[config.mk]
export PLATFORM = ihp-sg13g2
export DESIGN_NAME = pkt_capture
export DESIGN_NICKNAME = d
export VERILOG_FILES = /design/src/rtl/pkt_capture_pkg.sv /design/src/rtl/pkt_capture_desc_fifo.sv /design/src/rtl/pkt_capture.sv
export SDC_FILE = /design/constraint.sdc
export NUM_CORES = 1
export LEC_CHECK = 0
export BUFFER_PORTS_ARGS = -buffer_cell sg13g2_buf_2
export CAP_MARGIN = 20
export CORE_ASPECT_RATIO = 1.25
export CORE_UTILIZATION = 35
export CTS_CLUSTER_SIZE = 6
export DETAILED_ROUTE_END_ITERATION = 6
export PLACE_DENSITY = 0.53
export SLEW_MARGIN = 30
export SYNTH_ARGS = -nofsm -noshare
export SYNTH_HDL_FRONTEND = slang
export SYNTH_HIERARCHICAL = 1
export SYNTH_SLANG_ARGS = --single-unit
[constraint.sdc]
create_clock -name clk -period 9.4 [get_ports clk]
set_input_delay 1.88 -clock clk [delete_from_list [all_inputs] [get_ports clk]]
set_output_delay 1.88 -clock clk [all_outputs]
set_load 0.05 [all_outputs]
[src/rtl/pkt_capture_pkg.sv]
// Shared types for the packet capture tap: FSM states, descriptor record
// and the length padding helper.
package pkt_capture_pkg;

  localparam int HDR_BYTES = 16;

  typedef enum logic [1:0] {IDLE, CAPT, DROP} cap_state_t;
  typedef enum logic [1:0] {I_IDLE, I_ISSUE, I_WAIT} iss_state_t;

  typedef struct packed {
    logic [15:0] len;
    logic        error;
    logic        truncated;
    logic [31:0] sec;
    logic [31:0] nsec;
  } desc_t;

  // Round a byte length up to the next whole 32-bit word.
  function automatic logic [15:0] pad4(input logic [15:0] l);
    return (l + 16'd3) & ~16'd3;
  endfunction

endpackage

[src/rtl/pkt_capture_desc_fifo.sv]
// Small synchronous FIFO holding committed packet descriptors between the
// capture side and the write-controller issue side.
module desc_fifo
  import pkt_capture_pkg::*;
#(
  parameter int DEPTH = 8
) (
  input  logic                     clk,
  input  logic                     reset,
  input  logic                     push,
  input  desc_t                    din,
  input  logic                     pop,
  output desc_t                    dout,
  output logic                     full,
  output logic                     empty,
  output logic [$clog2(DEPTH):0]   count
);

  localparam int AW = $clog2(DEPTH);

  desc_t          mem [DEPTH];
  logic [AW:0]    wr_ptr;
  logic [AW:0]    rd_ptr;
  logic           do_push;
  logic           do_pop;

  assign count   = wr_ptr - rd_ptr;
  assign full    = (count == (AW+1)'(DEPTH));
  assign empty   = (count == '0);
  assign do_pop  = pop && !empty;
  assign do_push = push && (!full || do_pop);
  assign dout    = mem[rd_ptr[AW-1:0]];

  // Read/write pointers carry one extra wrap bit so full and empty differ.
  always_ff @(posedge clk or negedge reset) begin
    if (!reset) begin
      wr_ptr <= '0;
      rd_ptr <= '0;
    end else begin
      if (do_push) wr_ptr <= wr_ptr + 1'b1;
      if (do_pop)  rd_ptr <= rd_ptr + 1'b1;
    end
  end

  // Storage needs no reset; entries are only read once written.
  always_ff @(posedge clk) begin
    if (do_push) mem[wr_ptr[AW-1:0]] <= din;
  end

endmodule

[src/rtl/pkt_capture.sv]
// Receive-stream tap: copies accepted packet words into the shared data FIFO,
// queues one descriptor per committed packet and hands descriptors one at a
// time to the DDR write controller, allocating records in a circular buffer.
module pkt_capture
  import pkt_capture_pkg::*;
#(
  parameter int DATA_FIFO_DEPTH = 512,
  parameter int MAX_PKT_BYTES   = 1518,
  parameter int DESC_DEPTH      = 8,
  parameter int FIFO_MARGIN     = 4
) (
  input  logic        clk,
  input  logic        reset,
  input  logic        capture_en,
  input  logic [31:0] buf_base,
  input  logic [31:0] buf_size,
  input  logic [31:0] rx_data,
  input  logic        rx_valid,
  input  logic        rx_sop,
  input  logic        rx_eop,
  input  logic [1:0]  rx_empty,
  input  logic        rx_error,
  output logic        rx_ready,
  output logic [31:0] fifo_data,
  output logic        fifo_wr,
  input  logic [8:0]  usedw,
  output logic        wr_ctrl,
  output logic [31:0] control,
  output logic [31:0] pkt_begin,
  output logic [31:0] pkt_end,
  output logic [31:0] write_address,
  output logic [31:0] seconds,
  output logic [31:0] nanoseconds,
  input  logic        wr_ctrl_rdy,
  input  logic [31:0] ts_seconds,
  input  logic [31:0] ts_nanoseconds,
  output logic [31:0] pkt_count,
  output logic [31:0] drop_count
);

  localparam int          CW         = $clog2(DESC_DEPTH);
  localparam int          NEED_WORDS = (MAX_PKT_BYTES + 3) / 4 + FIFO_MARGIN;
  localparam logic [15:0] MAX_LEN    = 16'(MAX_PKT_BYTES);
  localparam logic [15:0] CLAMP_LEN  = 16'((MAX_PKT_BYTES / 4) * 4);

  cap_state_t   cap_state, cap_next;
  iss_state_t   iss_state, iss_next;

  logic [15:0]  len_q, len_d, beat_bytes, len_sum;
  logic         trunc_q, trunc_d;
  logic [31:0]  sec_q, nsec_q;
  logic         wr_d, latch_ts, pkt_inc, drop_inc;
  logic [9:0]   fifo_free;
  logic         fifo_room;

  logic         push, pop, load;
  desc_t        desc_in, head;
  logic         desc_full, desc_empty;
  logic [CW:0]  desc_count;
  logic         room_after_close;

  logic [31:0]  ptr, rec_q, head_rec, issue_addr;
  logic [15:0]  head_padded;
  logic         ptr_valid;
  logic [32:0]  rec_end, ring_end;

  assign beat_bytes       = rx_eop ? (16'd4 - {14'd0, rx_empty}) : 16'd4;
  assign len_sum          = len_q + beat_bytes;
  assign fifo_free        = 10'(DATA_FIFO_DEPTH) - {1'b0, usedw};
  assign fifo_room        = (fifo_free >= 10'(NEED_WORDS));
  assign room_after_close = (desc_count < (CW+1)'(DESC_DEPTH - 1));

  desc_fifo #(.DEPTH(DESC_DEPTH)) u_desc_fifo (
    .clk   (clk),
    .reset (reset),
    .push  (push),
    .din   (desc_in),
    .pop   (pop),
    .dout  (head),
    .full  (desc_full),
    .empty (desc_empty),
    .count (desc_count)
  );

  // Capture state register.
  always_ff @(posedge clk or negedge reset) begin
    if (!reset) cap_state <= IDLE;
    else        cap_state <= cap_next;
  end

  // Capture next-state: accept/drop at SOP, length tracking, truncation and
  // descriptor push. A SOP arriving mid-packet closes the old packet as errored;
  // if that SOP also carries EOP it would need a second push, so it is dropped.
  always_comb begin
    cap_next = cap_state;
    wr_d     = 1'b0;
    push     = 1'b0;
    desc_in  = '0;
    len_d    = len_q;
    trunc_d  = trunc_q;
    latch_ts = 1'b0;
    pkt_inc  = 1'b0;
    drop_inc = 1'b0;
    if (rx_valid) begin
      case (cap_state)
        IDLE: begin
          if (rx_sop) begin
            if (capture_en && !desc_full && fifo_room) begin
              wr_d     = 1'b1;
              latch_ts = 1'b1;
              len_d    = beat_bytes;
              trunc_d  = 1'b0;
              if (rx_eop) begin
                push    = 1'b1;
                pkt_inc = 1'b1;
                desc_in = {beat_bytes, rx_error, 1'b0, ts_seconds, ts_nanoseconds};
              end else begin
                cap_next = CAPT;
              end
            end else begin
              drop_inc = 1'b1;
              if (!rx_eop) cap_next = DROP;
            end
          end
        end
        CAPT: begin
          if (rx_sop) begin
            push    = 1'b1;
            pkt_inc = 1'b1;
            desc_in = {len_q, 1'b1, trunc_q, sec_q, nsec_q};
            if (capture_en && room_after_close && fifo_room && !rx_eop) begin
              wr_d     = 1'b1;
              latch_ts = 1'b1;
              len_d    = beat_bytes;
              trunc_d  = 1'b0;
            end else begin
              drop_inc = 1'b1;
              cap_next = rx_eop ? IDLE : DROP;
            end
          end else begin
            if (!trunc_q) begin
              if (len_sum > MAX_LEN) begin
                trunc_d = 1'b1;
                len_d   = CLAMP_LEN;
              end else begin
                wr_d  = 1'b1;
                len_d = len_sum;
              end
            end
            if (rx_eop) begin
              push     = 1'b1;
              pkt_inc  = 1'b1;
              desc_in  = {len_d, rx_error, trunc_d, sec_q, nsec_q};
              cap_next = IDLE;
            end
          end
        end
        DROP: begin
          if (rx_eop) cap_next = IDLE;
        end
        default: cap_next = IDLE;
      endcase
    end
  end

  // Capture datapath: registered FIFO write, packet length, timestamp, counters.
  always_ff @(posedge clk or negedge reset) begin
    if (!reset) begin
      rx_ready   <= 1'b0;
      fifo_wr    <= 1'b0;
      fifo_data  <= '0;
      len_q      <= '0;
      trunc_q    <= 1'b0;
      sec_q      <= '0;
      nsec_q     <= '0;
      pkt_count  <= '0;
      drop_count <= '0;
    end else begin
      rx_ready <= 1'b1;
      fifo_wr  <= wr_d;
      if (wr_d) fifo_data <= rx_data;
      len_q    <= len_d;
      trunc_q  <= trunc_d;
      if (latch_ts) begin
        sec_q  <= ts_seconds;
        nsec_q <= ts_nanoseconds;
      end
      if (pkt_inc) pkt_count <= pkt_count + 32'd1;
      if (drop_inc && (drop_count != '1)) drop_count <= drop_count + 32'd1;
    end
  end

  assign head_padded = pad4(head.len);
  assign head_rec    = 32'(HDR_BYTES) + {16'd0, head_padded};
  assign rec_end     = {1'b0, ptr} + {1'b0, head_rec};
  assign ring_end    = {1'b0, buf_base} + {1'b0, buf_size};
  assign issue_addr  = (rec_end > ring_end) ? buf_base : ptr;
  assign wr_ctrl     = (iss_state == I_ISSUE);
  assign pkt_begin   = '0;

  // Issue state register.
  always_ff @(posedge clk or negedge reset) begin
    if (!reset) iss_state <= I_IDLE;
    else        iss_state <= iss_next;
  end

  // Issue next-state: load the queue head, pulse the controller, await done.
  always_comb begin
    iss_next = iss_state;
    load     = 1'b0;
    pop      = 1'b0;
    case (iss_state)
      I_IDLE: begin
        if (!desc_empty && ptr_valid) begin
          load     = 1'b1;
          iss_next = I_ISSUE;
        end
      end
      I_ISSUE: iss_next = I_WAIT;
      I_WAIT: begin
        if (wr_ctrl_rdy) begin
          pop      = 1'b1;
          iss_next = I_IDLE;
        end
      end
      default: iss_next = I_IDLE;
    endcase
  end

  // Ring pointer and descriptor output registers, held through the wait.
  always_ff @(posedge clk or negedge reset) begin
    if (!reset) begin
      ptr           <= '0;
      ptr_valid     <= 1'b0;
      rec_q         <= '0;
      write_address <= '0;
      pkt_end       <= '0;
      control       <= '0;
      seconds       <= '0;
      nanoseconds   <= '0;
    end else if (!ptr_valid) begin
      ptr       <= buf_base;
      ptr_valid <= 1'b1;
    end else if (load) begin
      ptr           <= issue_addr;
      rec_q         <= head_rec;
      write_address <= issue_addr;
      pkt_end       <= {16'd0, head_padded};
      control       <= {30'd0, head.truncated, head.error};
      seconds       <= head.sec;
      nanoseconds   <= head.nsec;
    end else if (pop) begin
      ptr <= ptr + rec_q;
    end
  end

endmodule

==> flow_summary_export.csv, run 1 <==
group,metric,value,unit
sta,period_needed,6.08,ns
cells_and_area,n_fill_cell,16570,
sta,slew_headroom,64.5,%
cts,cts_buffer_depth,4,
routing,wl_per_cell,35.2,µm
setup_path,r2r_end,"write_address[9]",
routing,drc_errors,0,
pwr,power_density,129,mW/mm²
worst_hold_path,holdCritPathClass,"flop to flop",
floorplanning,die_area,0.321,mm²
logic_synthesis,avgSynthCellArea,20.8,µm²
sta,fin_skew,0.0298,ns
sta,fin_tns_setup,0,ns
logic_synthesis,synth_ff_type,"dfrbpq_1",
cells_and_area,area_growth,15.6,%
run_status,violations,"max-fanout violations",
placed_design,gp_congestion,0.504,
routing,routed-wl-metal3,96100,µm
sta,worstMarginPinSlew,0.891,ns
sta,setup_viol,0,
global_routing,track_usage,8.05,%
cts,cts_buffers,217,
worst_hold_path,worstHoldPathCells,2,
routing,drt_pass1_iterations,6,
setup_path,required,9.71,ns
logic_synthesis,seq_area_frac_synth,49.8,%
sta,fmax,165,MHz
sta,final.period_utilization,64.7,%
logic_synthesis,ys_ff_latch,1004,
floorplanning,fp.dieW,510,µm
cells_and_area,drive_above_1_share,10.9,%
cts,h-tree-depth,5,
routing,vias,36944,
cts,cts.sinks,1004,
cells_and_area,layout_common_cells,"dfrbpq_1 (1004), mux2_1 (966), tiehi (657)",
worst_hold_path,min_from,"write_address[6]",
cts,clkSlewWorstSetupHoldPaths,0.02,ns
pwr,leakagePower,11100,nW
sta,hold_viol,0,
worst_hold_path,holdPathEnd,"write_address[6]",
logic_synthesis,synth_cell_types,38,
cts,ctsHoldBuffers,0,
floorplanning,rows,156,
cells_and_area,stdcell_count,5849,
routing,ant_nets,0,
routing,metal4WireLength,4630,µm
setup_path,startpoint_type,"flop",
cts,post-cts-setup-buffer-count,0,
routing,routed_wl,206000,µm
setup_path,r2r_slack,3.32,ns
routing,wl_metal2,105000,µm
run_status,outcome,"finished, violations left",
placed_design,io_buffer_count,389,
sta,fanout_violations,2,
logic_synthesis,synth_area,0.0988,mm²
global_routing,grt_pass1_wl,303000,µm
logic_synthesis,netlist_instances,4756,
global_routing,grt_max_degree,17,
placed_design,dpl.hpwl,157000,µm
floorplanning,die_y,629,µm
floorplanning,boundaryPins,470,
setup_path,rr_worst_depth,25,
floorplanning,start_util,35.3,%
logic_synthesis,ys.warnings.count,4,
routing,vias_per_cell,6.32,
pwr,irDropWorstVdd,2.94,mV
cts,cts-resized-gates,0,
global_routing,antenna_found_initial,4,
placed_design,dp_cells,5622,
setup_path,r2r_start,"u_desc_fifo/rd_ptr[0]",
setup_path,end_kind,"flop",
cells_and_area,mostFrequentLayoutCell,"dfrbpq_1",
cts,cts_root_buf,"buf_16",
setup_path,criticalPathCategory,"flop to flop",
cells_and_area,layout.nets,6020,
global_routing,grt_pass1_vias,39512,
routing,first_iter_violations,1627,
sta,rsz0062_at_grt,"no",
run,cap_violations,0,
sta,drv_slew,0,
floorplanning,fp.coreArea,0.280,mm²
cts,clk_latency,0.44,ns
setup_path,crit_fanout,8,
global_routing,overflow,0,
floorplanning,taps,0,
setup_path,arrival,6.39,ns
cts,cts_tree,"built",
## logic make-up (layout without fill, tap and decap cells)
family | count (synthesis) | in the layout | synth area share [%]
xor+xnor | 230 | 230 | 3.38
simple gates | 1055 | 1055 | 9.50
other cells | 3 | 738 | 0.0220
flops | 1004 | 1004 | 49.8
mux | 1136 | 1136 | 24.2
compound gates | 568 | 568 | 5.97
buf+inv | 760 | 1118 | 7.18
## sequential cells by signal (all words and copies together) (netlist names), 14 cells and up
signal	cells
u_desc_fifo/mem	656
drop_count	32
fifo_data	32
nanoseconds	32
nsec_q	32
pkt_count	32
ptr	32
sec_q	32
seconds	32
write_address	32
len_q	16
pkt_end	14
## cell usage after synthesis, drive strengths merged (81+ instances only)
cell    number  area share [%]
dfrbpq    1004              50
mux2       972              18
buf        654             6.6
nor2       259             1.9
nand2      229             1.7
o21ai      204             1.9
xnor2      167             2.5
mux4       164             6.3
a21oi      131             1.2
a22oi      120             1.3
nand3      112             1.0
inv        106            0.58
nor3        81            0.76
## worst max-delay path by stage
stage | startpoint | end | slack [ns] | cells after the start
finish | u_desc_fifo/rd_ptr[0] | write_address[9] | 3.32 | 25
CTS | u_desc_fifo/rd_ptr[0] | write_address[9] | 3.28 | 25
global route | u_desc_fifo/rd_ptr[0] | write_address[9] | 2.78 | 24
global placement | buf_base[1] | write_address[9] | 3.17 | 21
floorplan | buf_base[0] | ptr[29] | 4.47 | 24
detailed placement | buf_base[5] | write_address[9] | 3.08 | 21
## through the flow
| step | power, W | setup slack, ns | instance area, µm² | utilization, % | hold WS, ns |
|---|---|---|---|---|---|
| final | 0.0147 | 3.32 | 114000 | 40.8 | 0.283 |
| after floorplan | 0.00910 | 4.47 | 104000 | - | 0.271 |
| after CTS | 0.0148 | 3.28 | 114000 | 40.8 | 0.282 |
| after detailed placement | 0.00975 | 3.08 | 104000 | 37.2 | 0.275 |
| after global placement | 0.00974 | 3.17 | 104000 | 37.2 | 0.275 |
| after global routing | 0.0152 | 2.78 | 114000 | 40.8 | 0.295 |
## power by group
part | internal, W | total, W | switching, W
sequential | 0.00632 | 0.00652 | 0.000193
combinational | 0.00159 | 0.00318 | 0.00159
clock | 0.00348 | 0.00502 | 0.00154
total | 0.0114 | 0.0147 | 0.00332
## layout make-up
cell class	count	area, µm²	area share, %
timing repair buffer	786	6410	5.61
multi-input combinational	2989	42500	37.2
inverter	106	577	0.505
clock inverter	1	10.9	0.00953
sequential	1004	49200	43.0
tie	737	5350	4.68
antenna	1	5.44	0.00476
clock buffer	225	10200	8.93
## routing by layer
metal   GRT usage (%)  share of wire [%]  vias up
Metal1              -                  -    19163
Metal2           18.7                 51    17209
Metal3           13.6                 47      569
Metal4          0.238                2.2        3
Metal5              0             0.0078        -
## worst max-delay path: stages, from the launching register on
cell and delay [ns]:
dfrbpq_1 0.29, buf_1 0.28, buf_1 0.41, mux4_1 0.33, mux2_1 0.18, o21ai_1 0.26
o21ai_1 0.20, buf_1 0.19, nand2_1 0.13, a221oi_1 0.10, nor3_1 0.23, a21oi_1 0.33
a221oi_1 0.46, buf_1 0.26, nor3_1 0.11, xnor2_1 0.13, a221oi_1 0.14, and4_1 0.21
nand4_1 0.18, or3_1 0.20, a22oi_1 0.23, buf_1 0.21, buf_1 0.23, buf_1 0.30
mux2_2 0.24, mux2_1 0.12
(Power assumes the default switching activity.)
==> run 2, diff against run 1 <==
Clock period 9.4 ns to 6 ns, I/O delays scaled along.
==> run 2 against run 1 <==
Effect of this change:
- the run still ends with max-fanout violations unresolved
- power up 57%
- highest routed layer unchanged
- routed wire length rose by 0.72%
- critical path type unchanged
- critical path depth unchanged
==> flow_summary_export.csv, run 2 (synthesis results as in run 1) <==
group,metric,value,unit
sta,setup_viol,0,
pwr,power_switching,0.00519,W
sta,rsz0062_at_grt,"no",
sta,fmax,186,MHz
placed_design,io_buffer_count,389,
cells_and_area,drive_above_1_share,11.2,%
setup_path,arrival,5.67,ns
setup_path,crit_fanout,8,
global_routing,grt_max_degree,17,
pwr,leakagePower,11100,nW
placed_design,dpl.hpwl,159000,µm
run_status,outcome,"finished, violations left",
setup_path,criticalPathCategory,"flop to flop",
pwr,p_int,0.0179,W
floorplanning,fp.coreArea,0.280,mm²
sta,timing.hold.ws,0.281,ns
pwr,power_density,201,mW/mm²
global_routing,metal4_usage,0.0623,%
setup_path,end_kind,"flop",
floorplanning,start_util,35.3,%
routing,wl_metal2,108000,µm
sta,period_needed,5.39,ns
cts,post-cts-setup-buffer-count,0,
sta,fin_skew,0.0161,ns
setup_path,rr_worst_depth,25,
routing,metal4WireLength,3280,µm
floorplanning,taps,0,
placed_design,gp_congestion,0.494,
floorplanning,die_area,0.321,mm²
cts,clk_latency,0.44,ns
global_routing,grt_pass1_vias,39498,
floorplanning,die_y,629,µm
pwr,total_power,0.0231,W
sta,fanout_violations,1,
routing,drc_errors,0,
cells_and_area,mostFrequentLayoutCell,"dfrbpq_1",
routing,drt_pass1_iterations,5,
routing,wl_per_cell,35.3,µm
placed_design,pre_cts_slack,0.601,ns
global_routing,antenna_found_initial,3,
cells_and_area,layout.nets,6043,
worst_hold_path,worstHoldPathCells,2,
sta,hold_viol,0,
cts,cts_buffers,217,
pwr,combinationalPowerShare,21.6,%
global_routing,gr-usage-metal2,19.2,%
setup_path,startpoint_type,"flop",
global_routing,track_usage,8.12,%
run,cap_violations,0,
cells_and_area,layout_common_cells,"dfrbpq_1 (1004), mux2_1 (966), tiehi (657)",
floorplanning,boundaryPins,470,
floorplanning,rows,156,
routing,vias_per_cell,6.33,
routing,first_iter_violations,1813,
routing,vias,37192,
pwr,seqPwrFrac,44.4,%
cts,cts-resized-gates,0,
cts,cts_buffer_depth,4,
routing,routed_wl,207000,µm
sta,worstMarginPinSlew,0.817,ns
cts,cts_tree,"built",
sta,drv_slew,0,
sta,final.period_utilization,89.8,%
run_status,violations,"max-fanout violations",
cts,h-tree-depth,5,
cells_and_area,largest_reg_flops,656,
global_routing,overflow,0,
pwr,irDropWorstVdd,7.55,mV
cts,clkSlewWorstSetupHoldPaths,0.02,ns
global_routing,metal3_usage,13.6,%
worst_hold_path,holdCritPathClass,"flop to flop",
cts,cts.sinks,1004,
cts,cts_root_buf,"buf_16",
cts,ctsHoldBuffers,0,
pwr,netSwitchingFraction,22.5,%
floorplanning,fp.dieW,510,µm
routing,ant_nets,0,
global_routing,busiest_layer,"Metal2",
cells_and_area,area_growth,15.8,%
routing,routed-wl-metal3,96200,µm
global_routing,grt_pass1_wl,305000,µm
pwr,p_clk_share,34.0,%
cells_and_area,antenna_cells,0,
setup_path,required,6.29,ns
sta,slew_headroom,67.4,%
sta,post-route-worst-setup-slack,0.612,ns
sta,fin_tns_setup,0,ns
## run 2: cell types whose count changed in the layout (fill, tap and decap cells not counted)
| cell | previous run | this run |
|---|---|---|
| buf_4 | 0 | 1 |
| antennanp | 1 | 0 |
| buf_1 | 396 | 400 |
| buf_2 | 390 | 407 |
| buf_8 | 0 | 1 |
## run 2: final cells by class
class | instances | area, µm²
clock buffers | 225 | 10200
inverters | 106 | 577
flip-flops and latches | 1004 | 49200
clock inverters | 1 | 10.9
multi-input cells | 2989 | 42500
fillers | 16503 | 165000
repair buffers | 809 | 6630
tie cells | 737 | 5350
## run 2: per-layer routing
layer,vias to the layer above,share of wire [%]
Metal5,-,0.010
Metal4,4,1.6
Metal3,546,46
Metal2,17446,52
Metal1,19196,-
## run 2: power by group through the flow
stage                     Sequential, W  Clock [W]  Combinational [W]
final                            0.0102    0.00784            0.00497
after global routing             0.0103    0.00821            0.00532
after CTS                        0.0103    0.00793            0.00499
after detailed placement         0.0103          0            0.00498
after global placement           0.0103          0            0.00497
after floorplan                  0.0105          0            0.00376
## run 2: worst paths after layout
path / from / to / slack, ns
worst max-delay path: u_desc_fifo/rd_ptr[0] / ptr[24] / 0.61
worst min-delay path: pkt_end[7] / pkt_end[7] / 0.28
worst max register to register: u_desc_fifo/rd_ptr[0] / ptr[24] / 0.61
worst min register to register: pkt_end[7] / pkt_end[7] / 0.28
max in group asynchronous: reset / nanoseconds[24] / 3.53
min in group asynchronous: reset / pkt_count[29] / 1.16
## run 2: worst max-delay path, cell delays in order, from the launching register on
cell      delay (ns)
dfrbpq_1        0.40
buf_2           0.27
buf_8           0.14
buf_2           0.17
mux4_1          0.18
mux2_1          0.15
buf_1           0.17
nand4_1         0.22
nor3_1          0.16
xnor2_1         0.26
buf_1           0.18
a21oi_1         0.10
nor2b_1         0.15
a221oi_1        0.45
buf_1           0.27
nor3_1          0.11
xnor2_1         0.12
a221oi_1        0.14
and4_1          0.22
nand4_1         0.19
or3_1           0.20
a22oi_1         0.17
buf_1           0.20
buf_1           0.23
mux2_1          0.22
a221oi_1        0.15
## run 2: stage by stage
step / utilization (%) / cell area [µm²] / cells
after floorplan: - / 104000 / 5490
after detailed placement: 37.3 / 104000 / 5645
after global placement: 37.3 / 104000 / 5645
after CTS: 40.9 / 114000 / 5871
final: 40.9 / 114000 / 5871
after global routing: 40.9 / 114000 / 5871
==> run 3, diff against run 2 <==
==> constraint.sdc (replaced) <==
create_clock -name clk -period 6 [get_ports clk]
set_input_delay 0.3 -clock clk [delete_from_list [all_inputs] [get_ports clk]]
set_output_delay 0.3 -clock clk [all_outputs]
set_load 0.05 [all_outputs]
==> run 3 against run 2 <==
Effect of this change:
- the run still ends with max-fanout violations unresolved
- sequential share of layout area down 0.57 points
- register-to-register slack better by 0.09 ns
- critical path depth down 3
- largest power group unchanged
- highest routed layer unchanged
==> flow_summary_export.csv, run 3 (synthesis results as in run 1) <==
group,metric,value,unit
run_status,outcome,"finished, violations left",
run_status,violations,"max-fanout violations",
setup_path,startpoint_type,"flop",
cts,ctsHoldBuffers,94,
floorplanning,rows,156,
global_routing,grt_pass1_vias,39533,
routing,routed_wl,209000,µm
setup_path,required,6.30,ns
routing,vias_per_cell,6.24,
floorplanning,taps,0,
sta,worstMarginPinSlew,0.931,ns
cells_and_area,stdcell_count,5966,
routing,wl_per_cell,35.0,µm
cts,cts_tree,"built",
sta,post-route-worst-setup-slack,0.706,ns
global_routing,grt_pass1_wl,306000,µm
cts,post-cts-setup-buffer-count,0,
sta,fanout_violations,1,
pwr,power_density,199,mW/mm²
placed_design,io_buffer_count,389,
cells_and_area,layout_common_cells,"dfrbpq_1 (1004), mux2_1 (966), tiehi (657)",
cts,h-tree-depth,5,
sta,setup_viol,0,
cells_and_area,layout.nets,6138,
cts,cts_root_buf,"buf_16",
sta,slew_headroom,62.9,%
routing,first_iter_violations,1758,
cts,clkSlewWorstSetupHoldPaths,0.02,ns
worst_hold_path,holdCritPathClass,"input port to flop",
setup_path,criticalPathCategory,"flop to flop",
routing,drc_errors,0,
cells_and_area,drive_above_1_share,11.0,%
setup_path,crit_fanout,8,
pwr,leakagePower,11000,nW
setup_path,arrival,5.59,ns
cells_and_area,antenna_cells,0,
floorplanning,die_y,629,µm
cts,cts-resized-gates,0,
pwr,total_power,0.0231,W
global_routing,antenna_found_initial,0,
setup_path,end_kind,"flop",
routing,vias,37241,
pwr,irDropWorstVdd,5.80,mV
sta,period_needed,5.29,ns
floorplanning,fp.dieW,510,µm
run,cap_violations,0,
floorplanning,die_area,0.321,mm²
placed_design,dp_cells,5646,
cells_and_area,area_growth,17.4,%
cells_and_area,largest_reg_flops,656,
floorplanning,start_util,35.3,%
placed_design,pre_cts_slack,0.719,ns
sta,fin_tns_setup,0,ns
setup_path,max_stage_delay,0.55,ns
cts,clk_latency,0.44,ns
routing,drt_pass1_iterations,5,
global_routing,grt_max_degree,17,
floorplanning,boundaryPins,470,
sta,fmax,189,MHz
placed_design,gp_congestion,0.500,
floorplanning,fp.coreArea,0.280,mm²
setup_path,critPathSlowestCell,"o21ai_1",
cts,cts_buffer_depth,4,
sta,final.period_utilization,88.2,%
global_routing,track_usage,8.17,%
setup_path,cp_cell_sequence,"buf_1 > buf_1 > mux4_1 > mux2_1 > and3_1 > nand4_1 > nor3_1 > xnor2_1 > a21oi_1 > nor2b_1 > a221oi_1 > buf_1 > nor3_1 > xnor2_1 > a221oi_1 > or3_1 > nand3_1 > a21o_1 > o21ai_1 > buf_2 > mux2_1 > a221oi_1",
sta,drv_slew,0,
sta,rsz0062_at_grt,"no",
cts,cts.sinks,1004,
placed_design,dpl.hpwl,160000,µm
routing,ant_nets,0,
cts,cts_buffers,217,
cells_and_area,mostFrequentLayoutCell,"dfrbpq_1",
sta,fin_skew,0.0287,ns
sta,hold_viol,0,
global_routing,overflow,0,
## run 3: changes by cell type in the layout (fill, tap and decap cells not counted), sizes merged
cell / before / now
dlygate4sd3: 0 / 94
buf: 1034 / 1035
## run 3: worst paths after layout
check,startpoint,endpoint,slack [ns],depth (start not counted)
hold reg to reg,pkt_end[15],pkt_end[15],0.28,2
setup / recovery,u_desc_fifo/rd_ptr[0],ptr[30],0.71,22
max in group asynchronous,reset,nsec_q[11],4.13,7
min in group asynchronous,reset,pkt_count[29],0.22,1
setup reg to reg,u_desc_fifo/rd_ptr[0],ptr[30],0.71,22
hold / removal,ts_seconds[11],sec_q[11],0.11,2
## run 3: metal layers
metal   vias to the layer above  part of all wire [%]  wire (µm)  global-route usage [%]
Metal5                        -                 0.021         44                       0
Metal4                        7                   1.6       3340                  0.0140
Metal3                      543                    46      96200                    13.7
Metal2                    17290                    52     109000                    19.4
Metal1                    19401                     -          -                       -
## run 3: power by group
part	switching, W	total [W]	internal [W]
Combinational	0.00248	0.00503	0.00254
Clock	0.00238	0.00783	0.00544
Sequential	0.000329	0.0102	0.00991
Total	0.00519	0.0231	0.0179
## run 3: layout make-up
type	instances	area (µm²)
tie cells	737	5350
clock buffers	225	10200
fillers	16353	164000
inverters	106	577
clock inverters	1	10.9
repair buffers	904	8170
multi-input cells	2989	42500
flip-flops and latches	1004	49200
## run 3: per-stage QoR
| step | util [%] | area (µm²) | hold slack (ns) |
|---|---|---|---|
| after global placement | 37.3 | 104000 | 0.271 |
| after CTS | 41.4 | 116000 | 0.00391 |
| after detailed placement | 37.3 | 104000 | 0.275 |
| after global routing | 41.4 | 116000 | 0.000126 |
| final | 41.4 | 116000 | 0.112 |
| after floorplan | - | 104000 | 0.271 |
## run 3: critical path, delay by kind of cell, from the launching register on
kind | cells | cell delay [ns]
flip-flops | 1 | 0.29
AO/OA/AOI/OAI | 6 | 1.57
multiplexers | 3 | 0.60
buffers and inverters | 4 | 1.12
AND/OR/NAND/NOR | 7 | 1.19
XOR/XNOR | 2 | 0.38
